==> src/rtl/rf_writeback_arbiter.sv <==
// ----------------------------------------------------------------------------
// Module   : rf_writeback_arbiter
// Purpose  : Two-source (ALU / load) writeback arbiter owning the register
//            file write port; per-source FIFOs, round-robin issue, registered
//            write strobe. Optional macro RF_WB_R0_DISCARD_EN suppresses
//            writes to r0.
// Revision : 1.0 - initial release
// ----------------------------------------------------------------------------
`default_nettype none

module rf_writeback_arbiter #(
  parameter int DATA_W = 32,
  parameter int ADDR_W = 4,
  parameter int DEPTH  = 4
) (
  input  logic                       clk,
  input  logic                       reset_n,
  input  logic                       flush,
  input  logic                       alu_valid,
  output logic                       alu_ready,
  input  logic [ADDR_W-1:0]          alu_waddr,
  input  logic [DATA_W-1:0]          alu_wdata,
  input  logic                       mem_valid,
  output logic                       mem_ready,
  input  logic [ADDR_W-1:0]          mem_waddr,
  input  logic [DATA_W-1:0]          mem_wdata,
  output logic                       write_en,
  output logic [ADDR_W-1:0]          waddr,
  output logic [DATA_W-1:0]          wdata,
  output logic [$clog2(DEPTH)+1:0]   pending,
  output logic                       busy
);

  localparam int IDX_W = $clog2(DEPTH);
  localparam int PTR_W = IDX_W + 1;
  localparam int CNT_W = IDX_W + 2;
  localparam int ENT_W = ADDR_W + DATA_W;

  localparam int SRC_ALU = 0;
  localparam int SRC_MEM = 1;

  localparam logic PRIO_ALU = 1'b0;
  localparam logic PRIO_MEM = 1'b1;

  logic [1:0]       in_valid;
  logic [1:0]       push;
  logic [1:0]       pop;
  logic [1:0]       empty;
  logic [1:0]       full;
  logic [ENT_W-1:0] in_entry [2];
  logic [ENT_W-1:0] head     [2];
  logic [PTR_W-1:0] count    [2];

  assign in_valid            = {mem_valid, alu_valid};
  assign in_entry[SRC_ALU]   = {alu_waddr, alu_wdata};
  assign in_entry[SRC_MEM]   = {mem_waddr, mem_wdata};
  assign push                = in_valid & ~full;

  genvar s;
  generate
    for (s = 0; s < 2; s++) begin : g_src
      logic [PTR_W-1:0] wptr_q;
      logic [PTR_W-1:0] rptr_q;
      logic [ENT_W-1:0] store_q [DEPTH];

      // Extra MSB on the pointers distinguishes full from empty on wrap.
      assign empty[s] = (wptr_q == rptr_q);
      assign full[s]  = ((wptr_q ^ rptr_q) == {1'b1, {(PTR_W-1){1'b0}}});
      assign count[s] = wptr_q - rptr_q;
      assign head[s]  = store_q[rptr_q[IDX_W-1:0]];

      always_ff @(posedge clk or negedge reset_n) begin
        if (!reset_n) begin
          wptr_q <= '0;
          rptr_q <= '0;
        end else if (flush) begin
          wptr_q <= '0;
          rptr_q <= '0;
        end else begin
          if (push[s]) wptr_q <= wptr_q + 1'b1;
          if (pop[s])  rptr_q <= rptr_q + 1'b1;
        end
      end

      always_ff @(posedge clk) begin
        if (push[s]) store_q[wptr_q[IDX_W-1:0]] <= in_entry[s];
      end
    end
  endgenerate

  assign alu_ready = ~full[SRC_ALU];
  assign mem_ready = ~full[SRC_MEM];

  logic              prio_q,  prio_d;
  logic              we_q,    we_d;
  logic [ADDR_W-1:0] waddr_q, waddr_d;
  logic [DATA_W-1:0] wdata_q, wdata_d;
  logic [ENT_W-1:0]  sel_entry;
  logic              issue;

  always_comb begin
    pop    = 2'b00;
    prio_d = prio_q;
    if (!flush) begin
      if (!empty[SRC_ALU] && !empty[SRC_MEM]) begin
        if (prio_q == PRIO_MEM) pop[SRC_MEM] = 1'b1;
        else                    pop[SRC_ALU] = 1'b1;
        prio_d = ~prio_q;
      end else if (!empty[SRC_ALU]) begin
        pop[SRC_ALU] = 1'b1;
      end else if (!empty[SRC_MEM]) begin
        pop[SRC_MEM] = 1'b1;
      end
    end
  end

  assign sel_entry = pop[SRC_MEM] ? head[SRC_MEM] : head[SRC_ALU];

`ifdef RF_WB_R0_DISCARD_EN
  // r0 entries are consumed (pointer and count still move) but never written.
  assign issue = (|pop) && (sel_entry[ENT_W-1:DATA_W] != '0);
`else
  assign issue = |pop;
`endif

  always_comb begin
    we_d    = issue;
    waddr_d = waddr_q;
    wdata_d = wdata_q;
    if (issue) begin
      waddr_d = sel_entry[ENT_W-1:DATA_W];
      wdata_d = sel_entry[DATA_W-1:0];
    end
  end

  always_ff @(posedge clk or negedge reset_n) begin
    if (!reset_n) begin
      prio_q  <= PRIO_MEM;
      we_q    <= 1'b0;
      waddr_q <= '0;
      wdata_q <= '0;
    end else begin
      prio_q  <= prio_d;
      we_q    <= we_d;
      waddr_q <= waddr_d;
      wdata_q <= wdata_d;
    end
  end

  assign write_en = we_q;
  assign waddr    = waddr_q;
  assign wdata    = wdata_q;
  assign pending  = CNT_W'(count[SRC_ALU]) + CNT_W'(count[SRC_MEM]);
  assign busy     = (pending != '0) || we_q;

  logic unused_prio;
  assign unused_prio = PRIO_ALU;

endmodule

`default_nettype wire

==> config.mk <==
export PLATFORM = ihp-sg13g2
export DESIGN_NAME = rf_writeback_arbiter
export DESIGN_NICKNAME = d
export VERILOG_FILES = /design/src/rtl/rf_writeback_arbiter.sv
export SDC_FILE = /design/constraint.sdc
export NUM_CORES = 1
export LEC_CHECK = 0
export BUFFER_PORTS_ARGS = -buffer_cell sg13g2_buf_2
export CAP_MARGIN = 40
export CORE_ASPECT_RATIO = 2
export CORE_MARGIN = 20
export CORE_UTILIZATION = 53
export DETAILED_ROUTE_END_ITERATION = 8
export HOLD_SLACK_MARGIN = 0.05
export PLACE_DENSITY = 0.82
export RECOVER_POWER = 25
export REMOVE_ABC_BUFFERS = 1
export SLEW_MARGIN = 5
export SYNTH_ARGS = -nofsm -noshare
export SYNTH_HDL_FRONTEND = slang
export SYNTH_SLANG_ARGS = --single-unit
==> constraint.sdc <==
create_clock -name clk -period 1.5 [get_ports clk]
set_clock_uncertainty 0.05 [all_clocks]
set_input_delay 0 -clock clk [delete_from_list [all_inputs] [get_ports clk]]
set_output_delay 0 -clock clk [all_outputs]
set_load 0.05 [all_outputs]
# After elaboration in Yosys (flattened, before gate mapping)
# Memory sizes are Yosys's and may differ from the RTL's.
# Index checks and enable logic that the tools add are counted.
[totals] ramBits=288 wordCells=60 register_bits=50 memories=2 inputBits=77 out_inout_bits=44
[classes] add_sub_neg=7 bitwise_logic=8 n_eq_ne=4 reduce_logical=11 n_mux=20
[memory_table] memory="g_src[0].store_q" words=4 word_bits=36 read_ports=1 rd_clocked_by_memory_dff=0 write_ports=1 line_no="64" text="logic [ENT_W-1:0] store_q [DEPTH];"
[memory_table] memory="g_src[1].store_q" words=4 word_bits=36 read_ports=1 rd_clocked_by_memory_dff=0 write_ports=1 line_no="64"
[op_table] cell="$mux 36" count=1
[op_table] cell="$mux 3" count=8
[op_table] cell="$add 3x1->3 const B" count=4
[op_table] cell="$mux 1" count=9
[op_table] cell="$reduce_bool 2->1" count=4
[op_table] cell="$eq 3x3->1" count=2
[op_table] cell="$eq 3x3->1 const B" count=2
[op_table] cell="$sub 3x3->3" count=2
[op_table] cell="$xor 3x3->3" count=2
[op_table] cell="$add 3x3->4" count=1
[op_table] cell="$mux 2" count=2
[op_table] cell="$not 1->1" count=4
[op_table] cell="$reduce_bool 4->1" count=1
[op_table] cell="$and 2x2->2" count=1
[op_table] cell="$logic_not 1->1" count=2
[op_table] cell="$not 2->2" count=1
[op_table] cell="$reduce_and 2->1" count=1
[op_table] cell="$reduce_or 2->1" count=1
[op_table] cell="$logic_and 1x1->1" count=1
[op_table] cell="$logic_or 1x1->1" count=1

# Longest topological paths before layout
# Gate-level depths: netlist of the first run.
[depth] word_depth=7 ltp_mapped=9

# Worst setup path after synthesis of the first run
# No wires, ideal clock.
[synth_timing] path_type="register to register" start="register g_src[0].wptr_q[1]" end="memory g_src[0].store_q[0][0] (netlist name)" t_arrival_ns=1.294 path_slack_ns=0.034 stages_incl_launch_ff=10 t_required_ns=1.328 n_path_buf=4 path_cell_list="dfrbpq_1 -> buf_8 -> xnor2_1 -> nand3_1 -> buf_2 -> nand2_1 -> nor3_1 -> buf_2 -> buf_2 -> mux2_1"
[synth_between] elab_chain_len=6
[synth_rtl] element="start, declared" line_no="62" text="logic [PTR_W-1:0] wptr_q;"
[synth_rtl] element="start signal, assigned" line_no="80" text="if (push[s]) wptr_q <= wptr_q + 1'b1;"
[synth_rtl] element="$xor 3x3->3" line_no="68" text="assign full[s] = ((wptr_q ^ rptr_q) == {1'b1, {(PTR_W-1){1'b0}}});"
[synth_rtl] element="$eq 3x3->1" line_no="68"
[synth_rtl] element="$not 2->2" line_no="57" text="assign push = in_valid & ~full;"
[synth_rtl] element="$and 2x2->2" line_no="57"
[synth_rtl] element="$mux 1" line_no="86" text="if (push[s]) store_q[wptr_q[IDX_W-1:0]] <= in_entry[s];"
[synth_rtl] element="$mux 1 (implied by the code)" line_no="86"
[synth_rtl] element="end, declared" line_no="64"
# Several ways; a longest one is shown, not always the timed one.

# Worst setup path after layout of the first run
[layout_timing] start="register g_src[0].wptr_q[1]" end="register waddr_q[0] (netlist: waddr[0])"
[layout_between] elab_chain_len=6 elab_cells_between_ends=9
[layout_rtl] element="$eq 3x3->1 (*)" line_no="67" text="assign empty[s] = (wptr_q == rptr_q);"
[layout_rtl] element="$logic_not 1->1"
[layout_rtl] element="$logic_and 1x1->1" line_no="105" text="if (!empty[SRC_ALU] && !empty[SRC_MEM]) begin"
[layout_rtl] element="$mux 2 (*)" line_no="105"
[layout_rtl] element="$mux 2 (*)" line_no="104" text="if (!flush) begin"
[layout_rtl] element="$mux 36 / $reduce_or 2->1 (equally long branches)" line_no="117, 123"
[layout_rtl] element="end signal, assigned" line_no="145" text="waddr_q <= waddr_d;"
[layout_rtl] element="end, declared" line_no="96" text="logic [ADDR_W-1:0] waddr_q, waddr_d;"
# Every way passes the cells marked *; elsewhere a longest branch is shown, timed or not.
# A chain may end at the register's enable or synchronous reset.

==> impl_metrics.csv, run 1 <==
group,metric,value,unit
floorplan,core,51360,um2
detailed_routing,firstDrtPassIters,4,
yosys,synth_seq_area_share,59.56,%
power,combPwrFrac,24.8,%
layout,drive_gt1_share,15.61,%
clock_tree,cts-root-buf,"buf_16",
sta,finalHoldViolCount,0,
detailed_routing,first_iter_violations,433,
clock_tree,clock_latency,0.28,ns
floorplan,die_h,363.9,um
clock_tree,cts_max_level,3,
power,p_seq_share,51.5,%
power,sw_frac_of_total,21.89,%
layout,final_util,70.68,%
setup_path,crit_arrival,1.63,ns
sta,setup_viol,3,
detailed_routing,avgRoutedWirePerCell,32.80,um
layout,nets,1655,
sta,drv_fanout,0,
global_routing,antenna_found_initial,0,
power,powerDensity,971.5,nW/um2
yosys,ys_dominant_reg_cell,"dfrbpq_1",
sta,setup_slack,-0.01466,ns
sta,period_needed,1.515,ns
power,p_leak,1.284,uW
power,p_switching,7720,uW
setup_path,reg2reg_to,"waddr[0]",
power,power,35270,uW
power,pwr-share-clk,23.7,%
floorplan,start_util,54.13,%
detailed_routing,wl,51890,um
clock_tree,clock-sinks,338,
yosys,yosysTopAreaCell,"dfrbpq_1",
yosys,synthTopCellsByArea,"dfrbpq_1 (60%), mux2_1 (24%), mux4_1 (9.9%)",
detailed_routing,postRouteAntennaNets,0,
detailed_routing,vias,9375,
worst_hold_path,min_path_type,"in -> reg",
layout,syn_to_final_growth,30.58,%
floorplan,ios,121,
detailed_routing,drc,0,
run_status,status,"complete, but fails checks",
yosys,synth.top_cell.area_share,59.56,%
setup_path,path_class,"reg -> reg",
yosys,avgSynthCellArea,29.17,um2
yosys,yosys_warnings,1,
worst_hold_path,holdCritStartpoint,"mem_wdata[10]",
setup_path,crit_path_end_kind,"flip-flop",
clock_tree,path_clk_slew,0.02,ns
sta,tightest_slew,0.3856,ns
global_routing,grt_pass1_wl,78320,um
sta,worst_hold_slack,0.2492,ns
setup_path,r2r.worst_path.cells,8,
sta,rsz0062_at_grt,"true",
power,ir_drop,7.160,mV
yosys,synth_cell_type_count,26,
global_routing,grt_max_degree,9,
power,p_int,27550,uW
global_routing,gr-total-overflow,0,
global_routing,grt_pass1_vias,10140,
floorplan,rows,84,
worst_hold_path,whs_endpoint,"g_src[1].store_q[0][10]",
setup_path,critPathMaxFanout,8,
layout,seq_area,16570,um2
clock_tree,cts_buffer_depth,3,
place,portBuffers,120,
global_routing,grtUsageTotal,9.343,%
setup_path,reg2reg_slack,-0.01,ns
worst_hold_path,hold_depth,3,
setup_path,reg2reg_from,"g_src[0].wptr_q[1]",
run_status,failed_checks,"negative setup slack",
floorplan,dieArea,73490,um2
detailed_routing,viasPerCell,5.926,
sta,fmax,660.2,MHz
sta,slew_headroom,84.62,%
layout,multi_input_area,10410,um2
sta,drv_slew,0,
place,place.gp.congestion,0.5074,
sta,fin_crit_sh,101.0,%
layout,antennaDiodeCount,0,
yosys,netlist_area,27800,um2
floorplan,die_w,202.0,um
layout,n_fill_cell,2011,
floorplan,nWellTaps,0,
setup_path,worst_ep_required_time,1.61,ns
yosys,yosys_register_bits,338,
clock_tree,cts_tree,"done",
yosys,syn_inst,953,
place,dp.final_hpwl,38290,um
clock_tree,numCtsBuffers,52,
setup_path,start_kind,"flip-flop",
job,cap_viol_max_count,0,
==> state kept, by name (all words and copies together), names as in the netlist <==
signal and count:
g_src.store_q 288, wdata 32, g_src.rptr_q 6, g_src.wptr_q 6, waddr 4, prio_q 1, write_en 1
==> metrics by stage <==
step	area, um2	setup WS [ns]	TNS [ns]	std cells
2_1_floorplan	29060	-2.987	-861.71	1170
3_3_place_gp	31950	-0.08299	-1.372	1423
3_5_place_dp	31950	-0.1109	-3.042	1423
4_1_cts	36050	-0.002643	-0.002643	1564
5_1_grt	36300	-0.09471	-2.260	1582
6_report	36300	-0.01466	-0.03289	1582
==> kinds of logic after synthesis <==
family                 count (synthesis)  share of synthesized area [%]
AO/OA/AOI/OAI                         27                         0.9390
XOR/XNOR                              21                          1.096
buffers and inverters                 78                          3.113
flip-flops                           338                          59.56
multiplexers                         436                          33.62
other                                  1                        0.02610
AND/OR/NAND/NOR                       52                          1.645
==> cell type report <==
class                           instances  area share (%)
Inverter                                8          0.1199
Tie cell                              288           5.757
Timing Repair Buffer                  354           12.54
Sequential cell                       338           45.65
Clock buffer                           58           7.247
Multi-Input combinational cell        536           28.68
==> per-layer routing <==
layer   routed length, um  track usage (%)  up-vias  share of wire (%)
Metal5                 14                0        -              0.027
Metal4                899           0.1861        2                1.7
Metal3              21040            13.31      149                 41
Metal2              29940            25.30     4362                 58
Metal1                  -                -     4862                  -
==> worst max-delay path, stage by stage (launching register included) <==
cell,delay (ns)
dfrbpq_2,0.19
xnor2_1,0.16
nand3_1,0.14
a221oi_1,0.15
buf_1,0.17
buf_4,0.15
buf_8,0.10
mux2_1,0.17
mux2_1,0.11
==> worst max-delay path by stage <==
stage / from / endpoint / slack, ns
6_report: g_src[0].wptr_q[1] / waddr[0] / -0.01
5_1_grt: g_src[0].wptr_q[1] / pending[3] / -0.09
4_1_cts: g_src[0].wptr_q[0] / pending[3] / -0.003
3_5_place_dp: g_src[1].wptr_q[0] / g_src[1].store_q[0][32] / -0.11
3_3_place_gp: g_src[1].wptr_q[0] / wdata[0] / -0.08
2_1_floorplan: g_src[0].rptr_q[0] / waddr[0] / -2.99
==> power by group through the flow <==
stage | Sequential, uW | Combinational [uW] | Clock, uW
floorplan | 18800 | 5670 | 0
global placement | 18100 | 8160 | 0
detailed placement | 18200 | 8330 | 0
CTS | 18200 | 8670 | 8390
global route | 18400 | 9290 | 8690
finish | 18200 | 8740 | 8360
==> timing repair <==
item	4_1_cts	5_1_grt
setup buffers	7	18
hold endpoints to repair	301	0
hold buffers	76	0
cloned	0	0
pin swaps	5	18
resized for setup	34	36
setup endpoints to repair	94	211
==> cell usage after synthesis (2+ instances only) <==
cell type / n
mux2_1: 364
nor3_1: 3
buf_8: 7
nand2_1: 10
buf_4: 15
nand3b_1: 2
nand4_1: 6
dfrbpq_1: 338
xor2_1: 8
xnor2_1: 13
nor2b_1: 5
buf_2: 29
a21oi_1: 11
nand3_1: 6
mux4_1: 72
inv_1: 8
o21ai_1: 9
a22oi_1: 6
buf_1: 18
nor2_1: 13
nand2b_1: 5
==> layout by cell type (no fill, tap or decap) <==
cell type	n
mux2_1	364
dfrbpq_1	329
tiehi	288
buf_1	107
buf_2	99
dlygate4sd3_1	76
mux4_1	72
buf_16	61
buf_8	55
buf_4	14
xnor2_1	13
a21oi_1	11
nor2_1	11
o21ai_1	9
nand2_1	9
dfrbpq_2	9
xor2_1	8
inv_1	8
nand4_1	6
a22oi_1	6
nand3_1	6
nand2b_1	4
nor2b_2	3
nor2b_1	2
nor2_2	2
nor3_2	2
nand3b_1	2
or4_1	1
nand2_2	1
nand2b_2	1
a221oi_1	1
nor3_1	1
or3_1	1
Power figures use the tool's default switching activity.
==> run 2: changes to the inputs <==
SKIP_LAST_GASP = 1   (was not set)
clock period = 1.3 ns   (was 1.5 ns; I/O delays follow)
==> run 2 against run 1 <==
- the run still ends with negative setup slack unresolved
- total power grew 19%
- hold slack got worse by 0.0022 ns
- critical path type unchanged
- largest power group unchanged
- sequential share of layout area decreased by 2.9 points
- via count rose by 6.6%
==> impl_metrics.csv, run 2 (synthesis gave the netlist of run 1 again) <==
group,metric,value,unit
run_status,status,"complete, but fails checks",
run_status,failed_checks,"negative setup slack",
layout,syn_to_final_growth,39.31,%
setup_path,crit_arrival,1.76,ns
setup_path,start_kind,"flip-flop",
layout,nets,1722,
power,p_leak,1.219,uW
floorplan,core,51360,um2
global_routing,grtUsageTotal,9.805,%
global_routing,grt_pass1_wl,82100,um
power,ir_drop,14.90,mV
clock_tree,numCtsBuffers,52,
worst_hold_path,hold_depth,3,
detailed_routing,avgRoutedWirePerCell,34.94,um
detailed_routing,wl,57610,um
sta,finalHoldViolCount,0,
setup_path,r2r.worst_path.cells,12,
floorplan,die_w,202.0,um
sta,fmax,601.4,MHz
global_routing,grt_max_degree,9,
place,dp.final_hpwl,39680,um
sta,setup_viol,341,
floorplan,die_h,363.9,um
layout,layout_commonest_cell,"mux2_1",
setup_path,crit_start,"g_src[0].rptr_q[1]",
layout,largest_reg_flops,288,
clock_tree,cts_buffer_depth,3,
sta,rsz0062_at_grt,"true",
layout,final_util,75.41,%
global_routing,antenna_found_initial,0,
clock_tree,clock-sinks,338,
sta,period_needed,1.663,ns
sta,setup_slack,-0.3628,ns
sta,slew_headroom,88.90,%
clock_tree,clock_latency,0.28,ns
clock_tree,cts-root-buf,"buf_16",
power,powerDensity,1086,nW/um2
floorplan,rows,84,
layout,drive_gt1_share,21.22,%
detailed_routing,first_iter_violations,685,
place,portBuffers,120,
clock_tree,cts_tree,"done",
sta,fin_crit_sh,127.9,%
floorplan,start_util,54.13,%
detailed_routing,viasPerCell,6.059,
floorplan,nWellTaps,0,
sta,drv_fanout,0,
worst_hold_path,holdCritStartpoint,"flush",
setup_path,crit_path_end_kind,"flip-flop",
detailed_routing,firstDrtPassIters,5,
job,cap_viol_max_count,0,
floorplan,dieArea,73490,um2
place,dpl_cell_area,32420,um2
layout,layout_common_cells,"mux2_1 (364), dfrbpq_1 (333), tiehi (288), buf_2 (151), buf_16 (109)",
place,place_worst_setup_slack,-0.1619,ns
detailed_routing,drc,0,
detailed_routing,postRouteAntennaNets,0,
global_routing,gr-total-overflow,0,
layout,antennaDiodeCount,0,
clock_tree,cts_max_level,3,
sta,drv_slew,0,
setup_path,worst_ep_required_time,1.40,ns
setup_path,reg2reg_from,"g_src[0].rptr_q[1]",
power,power,42050,uW
place,place.gp.congestion,0.5071,
worst_hold_path,min_path_type,"in -> reg",
sta,tightest_slew,0.2784,ns
clock_tree,path_clk_slew,0.03,ns
global_routing,grt_pass1_vias,10549,
detailed_routing,vias,9991,
layout,final_area,38730,um2
floorplan,ios,121,
setup_path,critPathMaxFanout,7,
setup_path,path_class,"reg -> reg",
## run 2: final cells by class
type | count | area (um2)
sequential | 338 | 16570
fill | 1723 | 12630
multi-input combinational | 536 | 10450
timing repair buffer | 421 | 6953
clock buffer | 58 | 2631
tie | 288 | 2090
inverter | 8 | 43.55
## run 2: worst paths after layout
path	endpoint	slack [ns]
setup reg to reg	g_src[0].wptr_q[2]	-0.36
setup / recovery	g_src[0].wptr_q[2]	-0.36
max in group asynchronous	g_src[1].rptr_q[1]	0.21
hold / removal	g_src[0].wptr_q[1]	0.25
hold reg to reg	prio_q	0.26
min in group asynchronous	waddr[3]	0.37
## run 2: worst max-delay path, stage by stage, from the launching register on
cell and delay [ns]:
dfrbpq_1 0.19, buf_2 0.09, xnor2_1 0.18, buf_2 0.14
buf_1 0.07, nand3_1 0.16, buf_2 0.15, nand4_1 0.05
buf_4 0.12, buf_16 0.09, buf_16 0.08, xor2_1 0.11
nor2_1 0.06
## run 2: layer usage
layer	routed length [um]	vias to the layer above	global-route usage (%)	share of wire, %
Metal1	-	5003	-	-
Metal2	33600	4714	26.82	58
Metal3	21820	272	13.62	38
Metal4	2177	2	0.3722	3.8
Metal5	12	-	0	0.021
## run 2: where the power goes
part	internal (uW)	switching, uW
Combinational	6760	4630
Sequential	19500	1540
Clock	6480	3190
Total	32700	9360
## run 2: repair_timing
item / CTS / global route
setup buffers: 43 / 28
endpoints found under the setup margin: 320 / 343
hold buffers: 76 / 0
hold endpoints to repair: 297 / 0
pin swaps: 20 / 17
resized for setup: 106 / 92
cloned: 0 / 0
## run 2: metrics by stage
stage | hold slack (ns) | instances | setup TNS [ns]
after global placement | 0.1437 | 1463 | -16.55
after CTS | 0.1874 | 1637 | -16.01
final | 0.2470 | 1649 | -71.51
after detailed placement | 0.1420 | 1463 | -26.78
after global routing | 0.1993 | 1649 | -101.96
after floorplan | 0.002717 | 1170 | -930.70
==> run 3: changes to the inputs <==
CORE_ASPECT_RATIO = not set   (was 2)
CORE_UTILIZATION = 55   (was 53)
clock period = 2.1 ns   (was 1.3 ns; I/O delays follow)
==> run 3 against run 2 <==
- the run now ends clean
- die area shrank 4.6%
- clock-buffer cell count did not move
- setup slack better by 0.50 ns
- critical path type unchanged
- critical endpoint is now wdata[18]
- largest power group unchanged
==> impl_metrics.csv, run 3 (synthesis gave the netlist of run 1 again) <==
group,metric,value,unit
layout,layout_common_cells,"mux2_1 (364), dfrbpq_1 (338), tiehi (288), buf_1 (126), buf_2 (94)",
setup_path,cp_slowest_cell,"buf_1",
clock_tree,cts_tree,"done",
floorplan,die_w,264.8,um
detailed_routing,wl,50220,um
layout,antennaDiodeCount,0,
clock_tree,cts-root-buf,"buf_8",
layout,largest_reg_flops,288,
setup_path,crit_path_end_kind,"flip-flop",
sta,fin_crit_sh,93.41,%
clock_tree,cts_max_level,3,
power,power,24260,uW
sta,period_needed,1.962,ns
global_routing,grtUsageTotal,9.368,%
clock_tree,cts_buffer_depth,3,
floorplan,dieArea,70130,um2
layout,drive_gt1_share,10.51,%
detailed_routing,postRouteAntennaNets,0,
power,sw_frac_of_total,22.02,%
detailed_routing,avgRoutedWirePerCell,32.78,um
detailed_routing,drc,0,
setup_path,slowest_delay,0.26,ns
setup_path,crit_arrival,2.10,ns
power,powerDensity,699.5,nW/um2
floorplan,start_util,56.45,%
layout,n_fill_cell,1952,
job,cap_viol_max_count,0,
place,place.gp.congestion,0.4974,
sta,setup_viol,0,
clock_tree,clock-sinks,338,
power,p_switching,5343,uW
setup_path,start_kind,"flip-flop",
floorplan,nWellTaps,0,
global_routing,grt_max_degree,9,
setup_path,path_class,"reg -> reg",
power,p_leak,1.208,uW
sta,tightest_slew,0.7417,ns
clock_tree,clock_latency,0.32,ns
setup_path,worst_ep_required_time,2.24,ns
detailed_routing,vias,9029,
floorplan,core,49250,um2
sta,finalHoldViolCount,0,
setup_path,critPathMaxFanout,8,
layout,nets,1605,
power,combPwrFrac,23.7,%
layout,layout_commonest_cell,"mux2_1",
detailed_routing,first_iter_violations,369,
power,p_seq_share,53.3,%
sta,slew_headroom,70.42,%
global_routing,grt_pass1_wl,75920,um
sta,fmax,509.8,MHz
global_routing,grt_pass1_vias,9954,
sta,worst_hold_slack,0.2132,ns
floorplan,rows,58,
setup_path,crit_buf_inv,2,
global_routing,antenna_found_initial,0,
layout,final_util,70.42,%
clock_tree,postCtsSetupRepairBufs,0,
global_routing,gr-total-overflow,0,
place,portBuffers,120,
run_status,status,"finished clean",
power,pwr-share-clk,22.9,%
setup_path,critPathMostFrequentCell,"mux2_1",
detailed_routing,viasPerCell,5.894,
sta,drv_fanout,0,
sta,fin_tns_setup,0,ns
sta,drv_slew,0,
setup_path,path_cells,"xnor2_1 -> nand3_1 -> a221oi_1 -> buf_2 -> buf_1 -> mux2_1 -> mux2_1",
clock_tree,numCtsBuffers,52,
floorplan,die_h,264.8,um
floorplan,ios,121,
worst_hold_path,min_path_type,"in -> reg",
place,dp.final_hpwl,37400,um
setup_path,cp_top_family,"buffers and inverters",
sta,rsz0062_at_grt,"false",
clock_tree,path_clk_slew,0.03,ns
detailed_routing,firstDrtPassIters,4,
power,p_int,18920,uW
layout,syn_to_final_growth,24.75,%
power,ir_drop,7.827,mV
run 3: worst register-to-register path, stage delays in order, from the launching register on:
cell      delay, ns
dfrbpq_1       0.25
xnor2_1        0.25
nand3_1        0.22
a221oi_1       0.23
buf_2          0.21
buf_1          0.26
mux2_1         0.24
mux2_1         0.14
run 3: what timing repair did:
| item | CTS | global route |
|---|---|---|
| resized for setup | 0 | 3 |
| endpoints found under the setup margin | 0 | 21 |
| hold buffers | 76 | 0 |
| hold endpoints to repair | 299 | 0 |
run 3: per-layer routing:
metal / track usage [%] / routed length, um / vias up
Metal2: 23.66 / 27330 / 4144
Metal4: 0.03714 / 1123 / 3
Metal1: - / - / 4748
Metal5: 0 / 36 / -
Metal3: 14.70 / 21730 / 134
run 3: layout make-up:
| cell class | count | area, um2 | area share, % |
|---|---|---|---|
| clock buffers | 58 | 2435 | 7.020 |
| inverters | 8 | 43.55 | 0.1255 |
| tie cells | 288 | 2090 | 6.026 |
| flip-flops and latches | 338 | 16560 | 47.74 |
| multi-input cells | 536 | 10380 | 29.92 |
| repair buffers | 304 | 3179 | 9.165 |
run 3: final timing paths:
check                              startpoint                      to  slack [ns]  cells past startpoint
min in group asynchronous             reset_n      g_src[1].rptr_q[1]        0.38                      2
setup / recovery           g_src[0].rptr_q[1]               wdata[18]        0.14                      7
max in group asynchronous             reset_n                wdata[2]        0.96                      4
hold reg to reg                        prio_q                  prio_q        0.25                      1
setup reg to reg           g_src[0].rptr_q[1]               wdata[18]        0.14                      7
hold / removal                   alu_wdata[0]  g_src[0].store_q[3][0]        0.21                      3
run 3: power by group through the flow:
stage	clock, uW	sequential, uW	combinational (uW)
final	5570	12900	5760
after floorplan	0	13400	4050
after global placement	0	12900	5620
after CTS	5600	13000	5880
after detailed placement	0	13000	5730
after global routing	5830	13100	6150
run 3: metrics by stage:
| step | cells | instance area, um2 | setup WS [ns] |
|---|---|---|---|
| floorplan | 1170 | 29060 | -2.387 |
| global placement | 1398 | 31080 | 0.1469 |
| detailed placement | 1398 | 31080 | 0.04900 |
| CTS | 1532 | 34750 | 0.01686 |
| global route | 1532 | 34680 | 0.01879 |
| finish | 1532 | 34680 | 0.1384 |
